$ cat src/rtl/rgb_led_pkg.sv
// rgb_led_pkg: constants and types shared by the RGB LED PWM driver and its users.
package rgb_led_pkg;

    localparam int DEFAULT_DUTY_W = 8;
    localparam int NUM_CH         = 3;

    typedef enum logic [1:0] {
        CH_RED   = 2'd0,
        CH_GREEN = 2'd1,
        CH_BLUE  = 2'd2
    } ch_e;

    typedef struct packed {
        logic [DEFAULT_DUTY_W-1:0] red;
        logic [DEFAULT_DUTY_W-1:0] green;
        logic [DEFAULT_DUTY_W-1:0] blue;
    } rgb_duty_t;

    // Ticks per PWM period: the counter visits 0 .. 2^duty_w-2.
    function automatic int pwm_period_ticks(input int duty_w);
        return (1 << duty_w) - 1;
    endfunction

endpackage

$ cat src/rtl/rgb_led_pwm_channel.sv
// rgb_led_pwm_channel: one colour's active duty register and its PWM compare.
// With RGB_LED_PWM_FADE_EN defined, the active duty walks one step per period toward a target.
module rgb_led_pwm_channel
    import rgb_led_pkg::*;
#(
    parameter int DUTY_W = DEFAULT_DUTY_W
) (
    input  logic              clk_i,
    input  logic              rst_i,
    input  logic              enable_i,
    input  logic [DUTY_W-1:0] cnt_i,
    input  logic              wrap_i,
    input  logic              load_i,
    input  logic [DUTY_W-1:0] value_i,
    output logic              on_o
);

    logic [DUTY_W-1:0] active_q;
    logic [DUTY_W-1:0] active_d;

`ifdef RGB_LED_PWM_FADE_EN
    logic [DUTY_W-1:0] target_q;
    logic [DUTY_W-1:0] target_d;

    // While disabled nothing is visible, so the active duty snaps to the target.
    always_comb begin
        target_d = load_i ? value_i : target_q;
        active_d = active_q;
        if (!enable_i) begin
            active_d = target_q;
        end else if (wrap_i) begin
            if (active_q < target_q) begin
                active_d = active_q + 1'b1;
            end else if (active_q > target_q) begin
                active_d = active_q - 1'b1;
            end
        end
    end

    always_ff @(posedge clk_i) begin
        if (rst_i) begin
            target_q <= '0;
            active_q <= '0;
        end else begin
            target_q <= target_d;
            active_q <= active_d;
        end
    end
`else
    // load_i flags a pending value; it is taken only on a period boundary.
    always_comb begin
        active_d = active_q;
        if (load_i && (wrap_i || !enable_i)) begin
            active_d = value_i;
        end
    end

    always_ff @(posedge clk_i) begin
        if (rst_i) begin
            active_q <= '0;
        end else begin
            active_q <= active_d;
        end
    end
`endif

    assign on_o = enable_i && (cnt_i < active_q);

endmodule

$ cat src/rtl/rgb_led_pwm.sv
// rgb_led_pwm: three-channel PWM driver for an active-low RGB LED with a valid/ready load port.
// Define RGB_LED_PWM_FADE_EN to make loads set a fade target instead of a boundary-applied value.
module rgb_led_pwm
    import rgb_led_pkg::*;
#(
    parameter int DUTY_W   = DEFAULT_DUTY_W,
    parameter int PRESCALE = 48
) (
    input  logic              clock,
    input  logic              reset,
    input  logic              enable,
    input  logic              load_valid,
    output logic              load_ready,
    input  logic [DUTY_W-1:0] load_red,
    input  logic [DUTY_W-1:0] load_green,
    input  logic [DUTY_W-1:0] load_blue,
    output logic              period_start,
    output logic              led_red_n,
    output logic              led_green_n,
    output logic              led_blue_n
);

    localparam int                PCNT_W    = (PRESCALE > 1) ? $clog2(PRESCALE) : 1;
    localparam logic [PCNT_W-1:0] PCNT_LAST = PCNT_W'(PRESCALE - 1);
    localparam logic [DUTY_W-1:0] CNT_LAST  = DUTY_W'(pwm_period_ticks(DUTY_W) - 1);

    logic [PCNT_W-1:0] pcnt_q;
    logic [PCNT_W-1:0] pcnt_d;
    logic [DUTY_W-1:0] cnt_q;
    logic [DUTY_W-1:0] cnt_d;
    logic              period_start_q;
    logic [NUM_CH-1:0] led_n_q;
    logic [NUM_CH-1:0] ch_on;
    logic              tick;
    logic              wrap;
    logic              accept;
    logic [DUTY_W-1:0] load_val [NUM_CH];
    logic [DUTY_W-1:0] ch_value [NUM_CH];
    logic              ch_load;

    assign load_val[CH_RED]   = load_red;
    assign load_val[CH_GREEN] = load_green;
    assign load_val[CH_BLUE]  = load_blue;

    assign tick   = enable && (pcnt_q == PCNT_LAST);
    assign wrap   = tick && (cnt_q == CNT_LAST);
    assign accept = load_valid && load_ready;

    // Disabled: both counters park at 0 so the next enabled period is full length.
    always_comb begin
        pcnt_d = pcnt_q;
        cnt_d  = cnt_q;
        if (!enable) begin
            pcnt_d = '0;
            cnt_d  = '0;
        end else if (tick) begin
            pcnt_d = '0;
            cnt_d  = wrap ? '0 : cnt_q + 1'b1;
        end else begin
            pcnt_d = pcnt_q + 1'b1;
        end
    end

    always_ff @(posedge clock) begin
        if (reset) begin
            pcnt_q         <= '0;
            cnt_q          <= '0;
            period_start_q <= 1'b0;
            led_n_q        <= '1;
        end else begin
            pcnt_q         <= pcnt_d;
            cnt_q          <= cnt_d;
            period_start_q <= wrap;
            led_n_q        <= ~ch_on;
        end
    end

`ifdef RGB_LED_PWM_FADE_EN
    assign load_ready = 1'b1;
    assign ch_load    = accept;

    for (genvar c = 0; c < NUM_CH; c++) begin : g_fade_val
        assign ch_value[c] = load_val[c];
    end
`else
    logic              pending_q;
    logic [DUTY_W-1:0] shadow_q [NUM_CH];

    // Accept and transfer are exclusive: accept needs pending low, transfer needs it high.
    always_ff @(posedge clock) begin
        if (reset) begin
            pending_q <= 1'b0;
            for (int c = 0; c < NUM_CH; c++) begin
                shadow_q[c] <= '0;
            end
        end else if (accept) begin
            pending_q <= 1'b1;
            for (int c = 0; c < NUM_CH; c++) begin
                shadow_q[c] <= load_val[c];
            end
        end else if (pending_q && (wrap || !enable)) begin
            pending_q <= 1'b0;
        end
    end

    assign load_ready = ~pending_q;
    assign ch_load    = pending_q;

    for (genvar c = 0; c < NUM_CH; c++) begin : g_shadow_val
        assign ch_value[c] = shadow_q[c];
    end
`endif

    for (genvar c = 0; c < NUM_CH; c++) begin : g_ch
        rgb_led_pwm_channel #(
            .DUTY_W (DUTY_W)
        ) u_channel (
            .clk_i    (clock),
            .rst_i    (reset),
            .enable_i (enable),
            .cnt_i    (cnt_q),
            .wrap_i   (wrap),
            .load_i   (ch_load),
            .value_i  (ch_value[c]),
            .on_o     (ch_on[c])
        );
    end

    assign period_start = period_start_q;
    assign led_red_n    = led_n_q[CH_RED];
    assign led_green_n  = led_n_q[CH_GREEN];
    assign led_blue_n   = led_n_q[CH_BLUE];

endmodule

$ cat config.mk
export PLATFORM = ihp-sg13g2
export DESIGN_NAME = rgb_led_pwm
export DESIGN_NICKNAME = d
export VERILOG_FILES = /design/src/rtl/rgb_led_pkg.sv /design/src/rtl/rgb_led_pwm_channel.sv /design/src/rtl/rgb_led_pwm.sv
export SDC_FILE = /design/constraint.sdc
export NUM_CORES = 1
export LEC_CHECK = 0
export ABC_AREA = 1
export BUFFER_PORTS_ARGS = -buffer_cell sg13g2_buf_2
export CORE_ASPECT_RATIO = 2
export CORE_MARGIN = 24
export CORE_UTILIZATION = 58
export CTS_BUF_LIST = sg13g2_buf_4 sg13g2_buf_8 sg13g2_buf_16
export DETAILED_ROUTE_END_ITERATION = 16
export GPL_TIMING_DRIVEN = 0
export PLACE_DENSITY = 0.81
export SLEW_MARGIN = 20
export SYNTH_ARGS = -nofsm -noshare
export SYNTH_HDL_FRONTEND = slang
export SYNTH_HIERARCHICAL = 1
export SYNTH_SLANG_ARGS = --single-unit
$ cat constraint.sdc
create_clock -name clock -period 1.6 [get_ports clock]
set_clock_uncertainty 0.05 [all_clocks]
set_input_delay 0.08 -clock clock [delete_from_list [all_inputs] [get_ports clock]]
set_output_delay 0.08 -clock clock [all_outputs]
set_load 0.005 [all_outputs]
; ---- Word level (Yosys, flattened, before mapping)
; Memories as Yosys holds them, arrays and structs flattened. A register that Yosys moved wholly into a read port is not among the register bits.
; Index checks and enable logic that the tools add are counted.
[op_classes]
n_lt_le_gt_ge = 3
reduce_logical = 12
add_sub_neg = 2
bitwise_logic = 6
n_eq_ne = 2
mux = 11
[ops]
columns = cell, n
row1 = 8-bit 2-to-1 mux, 4
row2 = 8-bit less-than comparator, 3
row3 = "8-bit by 1-bit adder with 8-bit output, second input constant", 1
row4 = "8-bit equality test, second input constant", 1
row5 = 1-bit logical AND, 7
row6 = 1-bit 2-to-1 mux, 7
row7 = "6-bit by 1-bit adder with 6-bit output, second input constant", 1
row8 = "6-bit equality test, second input constant", 1
row9 = 3-bit NOT, 1
row10 = 1-bit bitwise OR, 3
row11 = 3-bit OR reduction, 1
row12 = 1-bit NOT, 2
row13 = 2-bit nonzero test, 1
row14 = 2-bit OR reduction, 1
row15 = 1-bit logical NOT, 1
row16 = 1-bit logical OR, 1
[totals]
output_inout_bits = 5
word_cells = 42
n_memories = 1
input_bits = 28
ram_bits = 24
regBits = 19
[memory_table]
columns = name, words, word_bits, rd, rd_clocked_by_memory_dff, wr, line_no
row1 = shadow_q, 3, 8, 3, 3, 3, rgb_led_pwm.sv:87  ; logic [DUTY_W-1:0] shadow_q [NUM_CH];

; ---- Longest topological paths before layout
; Gate-level depths: netlist of the first run.
[depth]
ltp_word = 7
mapped_depth = 12
depth_no_buf = 11

; ---- Hierarchy
; The synthesis of the first run kept the hierarchy.
[modules_own_cells]
columns = mod, area_each_um2, seq_area_each_um2, n_inst, cells_per_inst
row1 = rgb_led_pwm, 3438.3, 2106.5, 1, 210
row2 = rgb_led_pwm_channel, 843.5, 391.9, 3, 62

; ---- Worst setup path after synthesis of the first run
; OpenSTA, ideal clock, no wires.
[synth_path]
path_type = register -> register
from = register pcnt_q[0]
to = register g_ch[0].u_channel.active_q[1] (read register of shadow_q)
path_slack_ns = 0.340
path_buffers = 2
stages_incl_launch_ff = 12
arrival_ns = 1.087
synth_period_minus_slack_ns = 1.260
t_required_ns = 1.427
setup_ns = 0.123
cell_sequence = dfrbpq_1 nand2_2 nor2b_2 nand3_1 nor2b_2 nand2_2 inv_1 o21ai_1 buf_4 buf_8 o21ai_1 a21oi_1
[synth_between]
elab_chain_cells = 5
[synth_lines]
columns = item, line_no
row1 = "start, declared", rgb_led_pwm.sv:27  ; logic [PCNT_W-1:0] pcnt_q;
row2 = "start signal, assigned", rgb_led_pwm.sv:71  ; pcnt_q <= pcnt_d;
row3 = 6-bit equality test, rgb_led_pwm.sv:45  ; assign tick = enable && (pcnt_q == PCNT_LAST);
row4 = 1-bit logical AND, rgb_led_pwm.sv:45
row5 = 1-bit logical AND, rgb_led_pwm.sv:46  ; assign wrap = tick && (cnt_q == CNT_LAST);
row6 = net wrap, rgb_led_pwm.sv:35  ; logic wrap;
row7 = 1-bit logical OR, rgb_led_pwm_channel.sv:53  ; if (load_i && (wrap_i || !enable_i)) begin
row8 = 1-bit logical AND, rgb_led_pwm_channel.sv:53
row9 = "end, declared", rgb_led_pwm_channel.sv:18  ; logic [DUTY_W-1:0] active_q;
; The timed path passes the listed nets, and every way through them passes these cells.
; A chain may end at the register's enable or synchronous reset.

; ---- Worst setup path in the final report of the first run
[layout_path]
from = register cnt_q[6]
to = register g_ch[1].u_channel.active_q[0] (read register of shadow_q)
[layout_between]
elab_chain_cells = 4
[layout_lines]
columns = item, line_no
row1 = "start, declared", rgb_led_pwm.sv:29  ; logic [DUTY_W-1:0] cnt_q;
row2 = "start signal, assigned", rgb_led_pwm.sv:72  ; cnt_q <= cnt_d;
row3 = 8-bit equality test, rgb_led_pwm.sv:46
row4 = 1-bit logical AND, rgb_led_pwm.sv:46
row5 = net wrap, rgb_led_pwm.sv:35
row6 = 1-bit logical OR, rgb_led_pwm_channel.sv:53
row7 = 1-bit logical AND, rgb_led_pwm_channel.sv:53
row8 = "end, declared", rgb_led_pwm_channel.sv:18
; The timed path passes the listed nets, and every way through them passes these cells.

==> impl_results.md, run 1 <==
- Ys Warns: 7
- Status: finished, violations left
- Dpl ws: -0.183 ns
- DP Area: between 6000 and 7000 um2
- Most Used Layer, Global Route: Metal2
- Clock Pin Slew Worst Setup and Hold Paths: about 0.030 ns
- First-pass GRT wire length: between 15000 and 20000 um
- Die ar.: between 20000 and 25000 um2
- Synth Register Bits: 67
- Worst Path Max Fanout: 8
- Worst hold slack: about 0.10 ns
- Layout Area Growth over Synthesis: 36.4%
- DRT Pass-1 Iters: 4
- Failing checks: max-fanout violations
- Cell area after synthesis: 5970 um2
- Initial antenna violation count: 0
- Simple-gate share of the synthesized area: 0.175
- Max-fanout violation count: 1
- # placed instances: about 500
- Fin nets: ~580
- Setup_tns: 0 ns
- Num tapcells: 0
- PnR worst setup slack: roughly 0.078 ns
- Final Max Slew Viols: 0
- Port bufs: 32
- Fin area: between 8000 and 9000 um2
- Metal2 Resource Use GR: 0.238
- Die height: about 190 um
- Antenna-violating nets left: 0
- Mean area per synthesized cell: approximately 15 um2
- GP Congestion: slightly below 0.5
- Initial Utilization: 0.597
- Clock Sinks: 67
- Largest net degree at the start of global routing: 17
- Most frequent cells in the layout: inv_1, nand2_1, tiehi
- Pwr Density: just under 600 nW/um2
- Worst Hold Class: primary input to flop
- Seq/Total Area, Yosys: 0.550
- Wirelength, routed: ~12000 um
- Final min period: between 1.5 and 2 ns
- Critical path buffer and inverter count: 4
- Critical path arrival: roughly 1.6 ns
- Cell Rows: 37
- Finished Core Util: 0.814
- TritonCTS clock tree: done
- Vias per cell: 5.26
- CP Capture Type: flop
- Ant. Diodes: 0
- Fin. Hold Viols: 0
- Worst Setup Start Kind: flop
- H-tree levels: 4
- Worst-margin pin slew: around 0.23 ns
- VDD IR max: 14000 uV
- Largest stage delay on the critical path: about 0.29 ns
- Worst path cell trace: nand2_1, nor3_1, nor2b_2, nand2_2, inv_2, o21ai_1, buf_4, buf_8, buf_2, o21ai_1, a21oi_1
- Unique masters post-synth: 23
- Slowest CP cell: dfrbpq_1
- Most common cell after layout, fill and taps aside: inv_1
- Global Route Usage Sum: 0.0796
- Static leakage: between 150 and 200 nW
- Final period util: 0.951
- Hpwl dp: roughly 8400 um
- Metal4 usage: 0.0127
- Clock Path Buffers: 2
- Core area: between 10000 and 15000 um2
- Multiplexer share of the synthesized area: 0
- Metal3 usage: 0.0873
- Post-synthesis xor/xnor area fraction: 0.0146
- CP top delay family: simple AND/OR/NAND/NOR gates
- Total chip power: ~4.8 mW
- Total grt overflow: 0
- Via count: ~3000
- WS Path Type: flop to flop
- Cell mode on critical path: o21ai_1
- Largest family of logic cells by synthesized area: simple AND/OR/NAND/NOR gates
- Final Non-Filler Cells: ~560
- Drt initial violations: approximately 220
- Final setup vio count: 0
- Latest clock arrival within the worst-skew pair: slightly below 0.3 ns
- Max Cap Viol: 0
- Total CTS buffers: 17
- Ratio of cells with drive above 1 in the final layout: 0.160
- Vias in the first global route: around 2900
- Max Clk Rate: between 600 and 700 MHz
- Clk root buf: buf_8
- Die width: ~120 um
- DRC viols: 0
- Relative slew slack: 0.908
- Synth Instances: just under 400
- CP required: ~1.7 ns
- I/O Pins: 33
- Compound-Gate Fraction of Synth Area: 0.155
- Post-DR wirelength/cell: between 20 and 25 um
==> final timing paths <==
| check | startpoint | to | slack [ns] | cells past startpoint |
|---|---|---|---|---|
| max | cnt_q[6] | g_ch[1].u_channel/active_q[0] | 0.08 | 11 |
| min | load_valid | shadow_q[0][19] | 0.1 | 4 |
| max reg2reg | cnt_q[6] | g_ch[1].u_channel/active_q[0] | 0.08 | 11 |
| min reg2reg | shadow_q[0][7] | shadow_q[0][7] | 0.24 | 2 |
==> timing repair <==
| item | CTS | global route |
|---|---|---|
| hold buffers | 26 | 0 |
| endpoints found under the hold margin | 26 | 0 |
| setup endpoints to repair | 18 | 8 |
| resized for setup | 14 | 5 |
| pin swaps | 0 | 1 |
| setup buffers | 2 | 0 |
==> where the power goes <==
| group | internal, mW | switching (mW) | total [mW] |
|---|---|---|---|
| clock network | 1.52 | 0.598 | 2.11 |
| registers | 2.37 | 0.0289 | 2.40 |
| logic | 0.121 | 0.148 | 0.269 |
==> cell families (layout without fill, tap and decap cells) <==
logic type                Yosys count  in the layout
xor gates and xnor gates            6              6
buffers and inverters              90            192
other                               4             67
AOI/OAI and AO/OA                  98             98
DFF                                67             67
and+or+nand+nor                   131            131
==> layout make-up <==
type	instances	area [um2]
Buffer	10	143
Inverter	80	457
Timing Repair Buffer	72	887
Sequential cell	67	3290
Multi-Input combinational cell	235	2060
Tie cell	67	486
Clock buffer	17	749
Fill cell	374	1860
Clock inverter	13	70.8
==> cells in the mapped netlist (all sizes together) <==
library cell / count / area [um2]
xor2: 1 / 14.5
nor3: 10 / 98.0
tiehi: 4 / 29.0
or2: 1 / 10.9
buf: 10 / 143
dfrbpq: 67 / 3280
nor2b: 5 / 52.6
a22oi: 12 / 130
nor2: 25 / 181
a21oi: 32 / 307
nand2b: 4 / 36.3
nand2: 75 / 566
inv: 80 / 455
nand3: 11 / 99.8
o21ai: 54 / 490
xnor2: 5 / 72.6
==> worst register-to-register path, delay by kind of cell, from the launching register on <==
kind,cells,stage delay [ns]
AND/OR/NAND/NOR,4,0.46
buffers and inverters,4,0.35
flip-flops,1,0.29
AO/OA/AOI/OAI,3,0.24
==> registers in the layout, indices dropped and copies added (netlist names) <==
name,flops
ch_load,1
cnt_q,8
g_ch.u_channel/active_q,24
led_n_q,3
pcnt_q,6
period_start,1
shadow_q,24
==> layer usage <==
| metal | vias up | wire length, um |
|---|---|---|
| Metal3 | 172 | 3780 |
| Metal4 | 2 | 1470 |
| Metal5 | - | 3 |
| Metal1 | 1554 | - |
| Metal2 | 1222 | 6870 |
Power figures use the tool's default switching activity.
==> run 2, diff against run 1 <==
Settings changed: HOLD_SLACK_MARGIN set to 0.15, RECOVER_POWER set to 100.
==> run 2 against run 1 <==
Compared with the run above:
- the flow still finishes with violations (max-fanout violations)
- wire length up 5.8%
- combinational power grew 4%
- clock power hardly changed
- die area unchanged
- sequential share of layout area fell by 0.29 points
- worst setup slack lost 0.00098 ns
- utilization is 0.60 points higher
- non-clock buffer count rose by 5
- register-to-register slack hardly changed
- critical path depth stayed put
- sequential cell count stayed put
- critical endpoint unchanged
- highest routed layer unchanged
==> impl_results.md, run 2 (same netlist as run 1, synthesis figures left out) <==
- Hold_sp: shadow_q[0][7]
- Status: finished, violations left
- Worst Path Max Fanout: 8 (unchanged)
- DRT Pass-1 Iters: 4 (unchanged)
- Vias per cell: 5.49 (+4.4%)
- Final Max Slew Viols: 0 (unchanged)
- Critical path arrival: 1.64 ns (about the same)
- Ant. Diodes: 0 (unchanged)
- Fin area: 8200 um2 (+0.74%)
- Relative slew slack: 0.912 (+0.00386)
- Setup_tns: 0 ns (unchanged)
- VDD IR max: 13200 uV (-5.9%)
- Largest stage delay on the critical path: 0.28 ns (about the same)
- Initial antenna violation count: 0 (unchanged)
- Final Non-Filler Cells: 566 (+0.89%)
- Static leakage: 184 nW (-0.73%)
- CP Capture Type: flop
- Antenna-violating nets left: 0 (unchanged)
- Total CTS buffers: 17 (unchanged)
- Cell mode on critical path: o21ai_1
- TritonCTS clock tree: done
- Worst Setup Start Kind: flop
- Die height: 191 um (unchanged)
- Drt initial violations: 307 (+38%)
- Wirelength, routed: 12800 um (+5.8%)
- Most common cell after layout, fill and taps aside: inv_1
- Total grt overflow: 0 (unchanged)
- Clk root buf: buf_8
- Max-fanout violation count: 1 (unchanged)
- Final period util: 0.952 (about the same)
- Initial Utilization: 0.597 (unchanged)
- Global Route Usage Sum: 0.0830 (+0.00333)
- Vias in the first global route: 2929 (+1.7%)
- Min-Delay Path Depth: 2 (-2)
- Max Cap Viol: 0 (unchanged)
- Fin. Hold Viols: 0 (unchanged)
- Largest net degree at the start of global routing: 17 (unchanged)
- Num tapcells: 0 (unchanged)
- Hpwl dp: 8450 um (unchanged)
- Final min period: 1.52 ns (+0.000982 ns)
- I/O Pins: 33 (unchanged)
- Latest clock arrival within the worst-skew pair: 0.29 ns (about the same)
- Worst Hold Class: flop to flop
- Pwr Density: 585 nW/um2 (-0.30%)
- Core area: 10000 um2 (unchanged)
- Fin nets: 583 (+0.87%)
- Die ar.: 22900 um2 (unchanged)
- DP Area: 6800 um2 (unchanged)
- Die width: 120 um (unchanged)
- Ratio of cells with drive above 1 in the final layout: 0.145 (-0.0156)
- Clock Sinks: 67 (unchanged)
- H-tree levels: 4 (unchanged)
- Dpl ws: -0.183 ns (unchanged)
- WS Path Type: flop to flop
- GP Congestion: 0.485 (unchanged)
- Port bufs: 32 (unchanged)
- Max Clk Rate: 656 MHz (about the same)
- Cell Rows: 37 (unchanged)
- PnR worst setup slack: 0.0768 ns (-0.000982 ns)
- Worst flop-to-flop path startpoint: cnt_q[6]
- Post-DR wirelength/cell: 22.7 um (+4.8%)
- Final setup vio count: 0 (unchanged)
- # placed instances: 503 (unchanged)
- DRC viols: 0 (unchanged)
- Biggest regs: g_ch.u_channel/active_q x24, shadow_q x24, cnt_q x8
- Worst-margin pin slew: 0.220 ns (-0.00968 ns)
- Register-to-Register Path Depth: 11 (unchanged)
- Failing checks: max-fanout violations
- Worst path cell trace: nand2_1, nor3_1, nor2b_2, nand2_2, inv_2, o21ai_1, buf_4, buf_8, buf_2, o21ai_1, a21oi_1
- Clock Path Buffers: 2 (unchanged)
- Slowest CP cell: dfrbpq_1
- CP required: 1.72 ns (about the same)
- Clock Pin Slew Worst Setup and Hold Paths: 0.03 ns (about the same)
- Most frequent cells in the layout: inv_1, nand2_1, tiehi
- First-pass GRT wire length: 20100 um (+3.8%)
- Via count: 3108 (+5.4%)
- Setup crit start: cnt_q[6]
- Layout Area Growth over Synthesis: 37.4%
==> run 2: cell types whose count changed in the layout (fill, tap and decap cells not counted), sizes merged <==
cell	delta
dlygate4sd3	+5
==> run 2: power breakdown <==
group          switching (mW)  internal, mW  total, mW
Sequential             0.0293          2.37       2.40
Clock                   0.608          1.52       2.13
Combinational           0.152         0.127      0.279
Total                   0.790          4.01       4.80
==> run 2: worst paths after layout <==
kind              slack [ns]                             to
hold / removal          0.24                 shadow_q[0][7]
hold reg to reg         0.24                 shadow_q[0][7]
setup / recovery        0.08  g_ch[1].u_channel/active_q[0]
setup reg to reg        0.08  g_ch[1].u_channel/active_q[0]
==> run 2: routing by layer <==
metal | part of all wire | GRT usage | vias to the layer above | routed length (um)
Metal5 | 0.00078 | 0 | - | 10
Metal4 | 0.11 | 0.0109 | 2 | 1420
Metal3 | 0.31 | 0.0900 | 191 | 4040
Metal2 | 0.57 | 0.251 | 1347 | 7360
Metal1 | - | - | 1568 | -
==> run 2: area by class of cell <==
class | count | area (um2)
timing repair buffer | 77 | 960
clock buffer | 17 | 749
tie | 67 | 486
buffer | 10 | 143
fill | 362 | 1800
clock inverter | 13 | 70.8
sequential | 67 | 3290
inverter | 80 | 455
multi-input combinational | 235 | 2050
==> run 2: timing repair <==
action,CTS,global route
hold buffers,31,0
pin swaps,0,1
gates resized for setup,14,7
setup buffers,2,0
setup endpoints to repair,18,8
endpoints found under the hold margin,52,0
==> run 2: stage by stage <==
step	power (mW)	util	hold slack (ns)
finish	4.80	0.820	0.243
global route	4.93	0.820	0.256
CTS	4.81	0.820	0.198
detailed placement	2.63	0.680	0.207
global placement	2.61	0.672	0.203
floorplan	2.55	-	0.0859
==> run 2: worst max-delay path: cells and delay by family (launching register included) <==
| family | cells | cell delay (ns) |
|---|---|---|
| buffers and inverters | 4 | 0.35 |
| AO/OA/AOI/OAI | 3 | 0.26 |
| AND/OR/NAND/NOR | 4 | 0.46 |
| flip-flops | 1 | 0.28 |
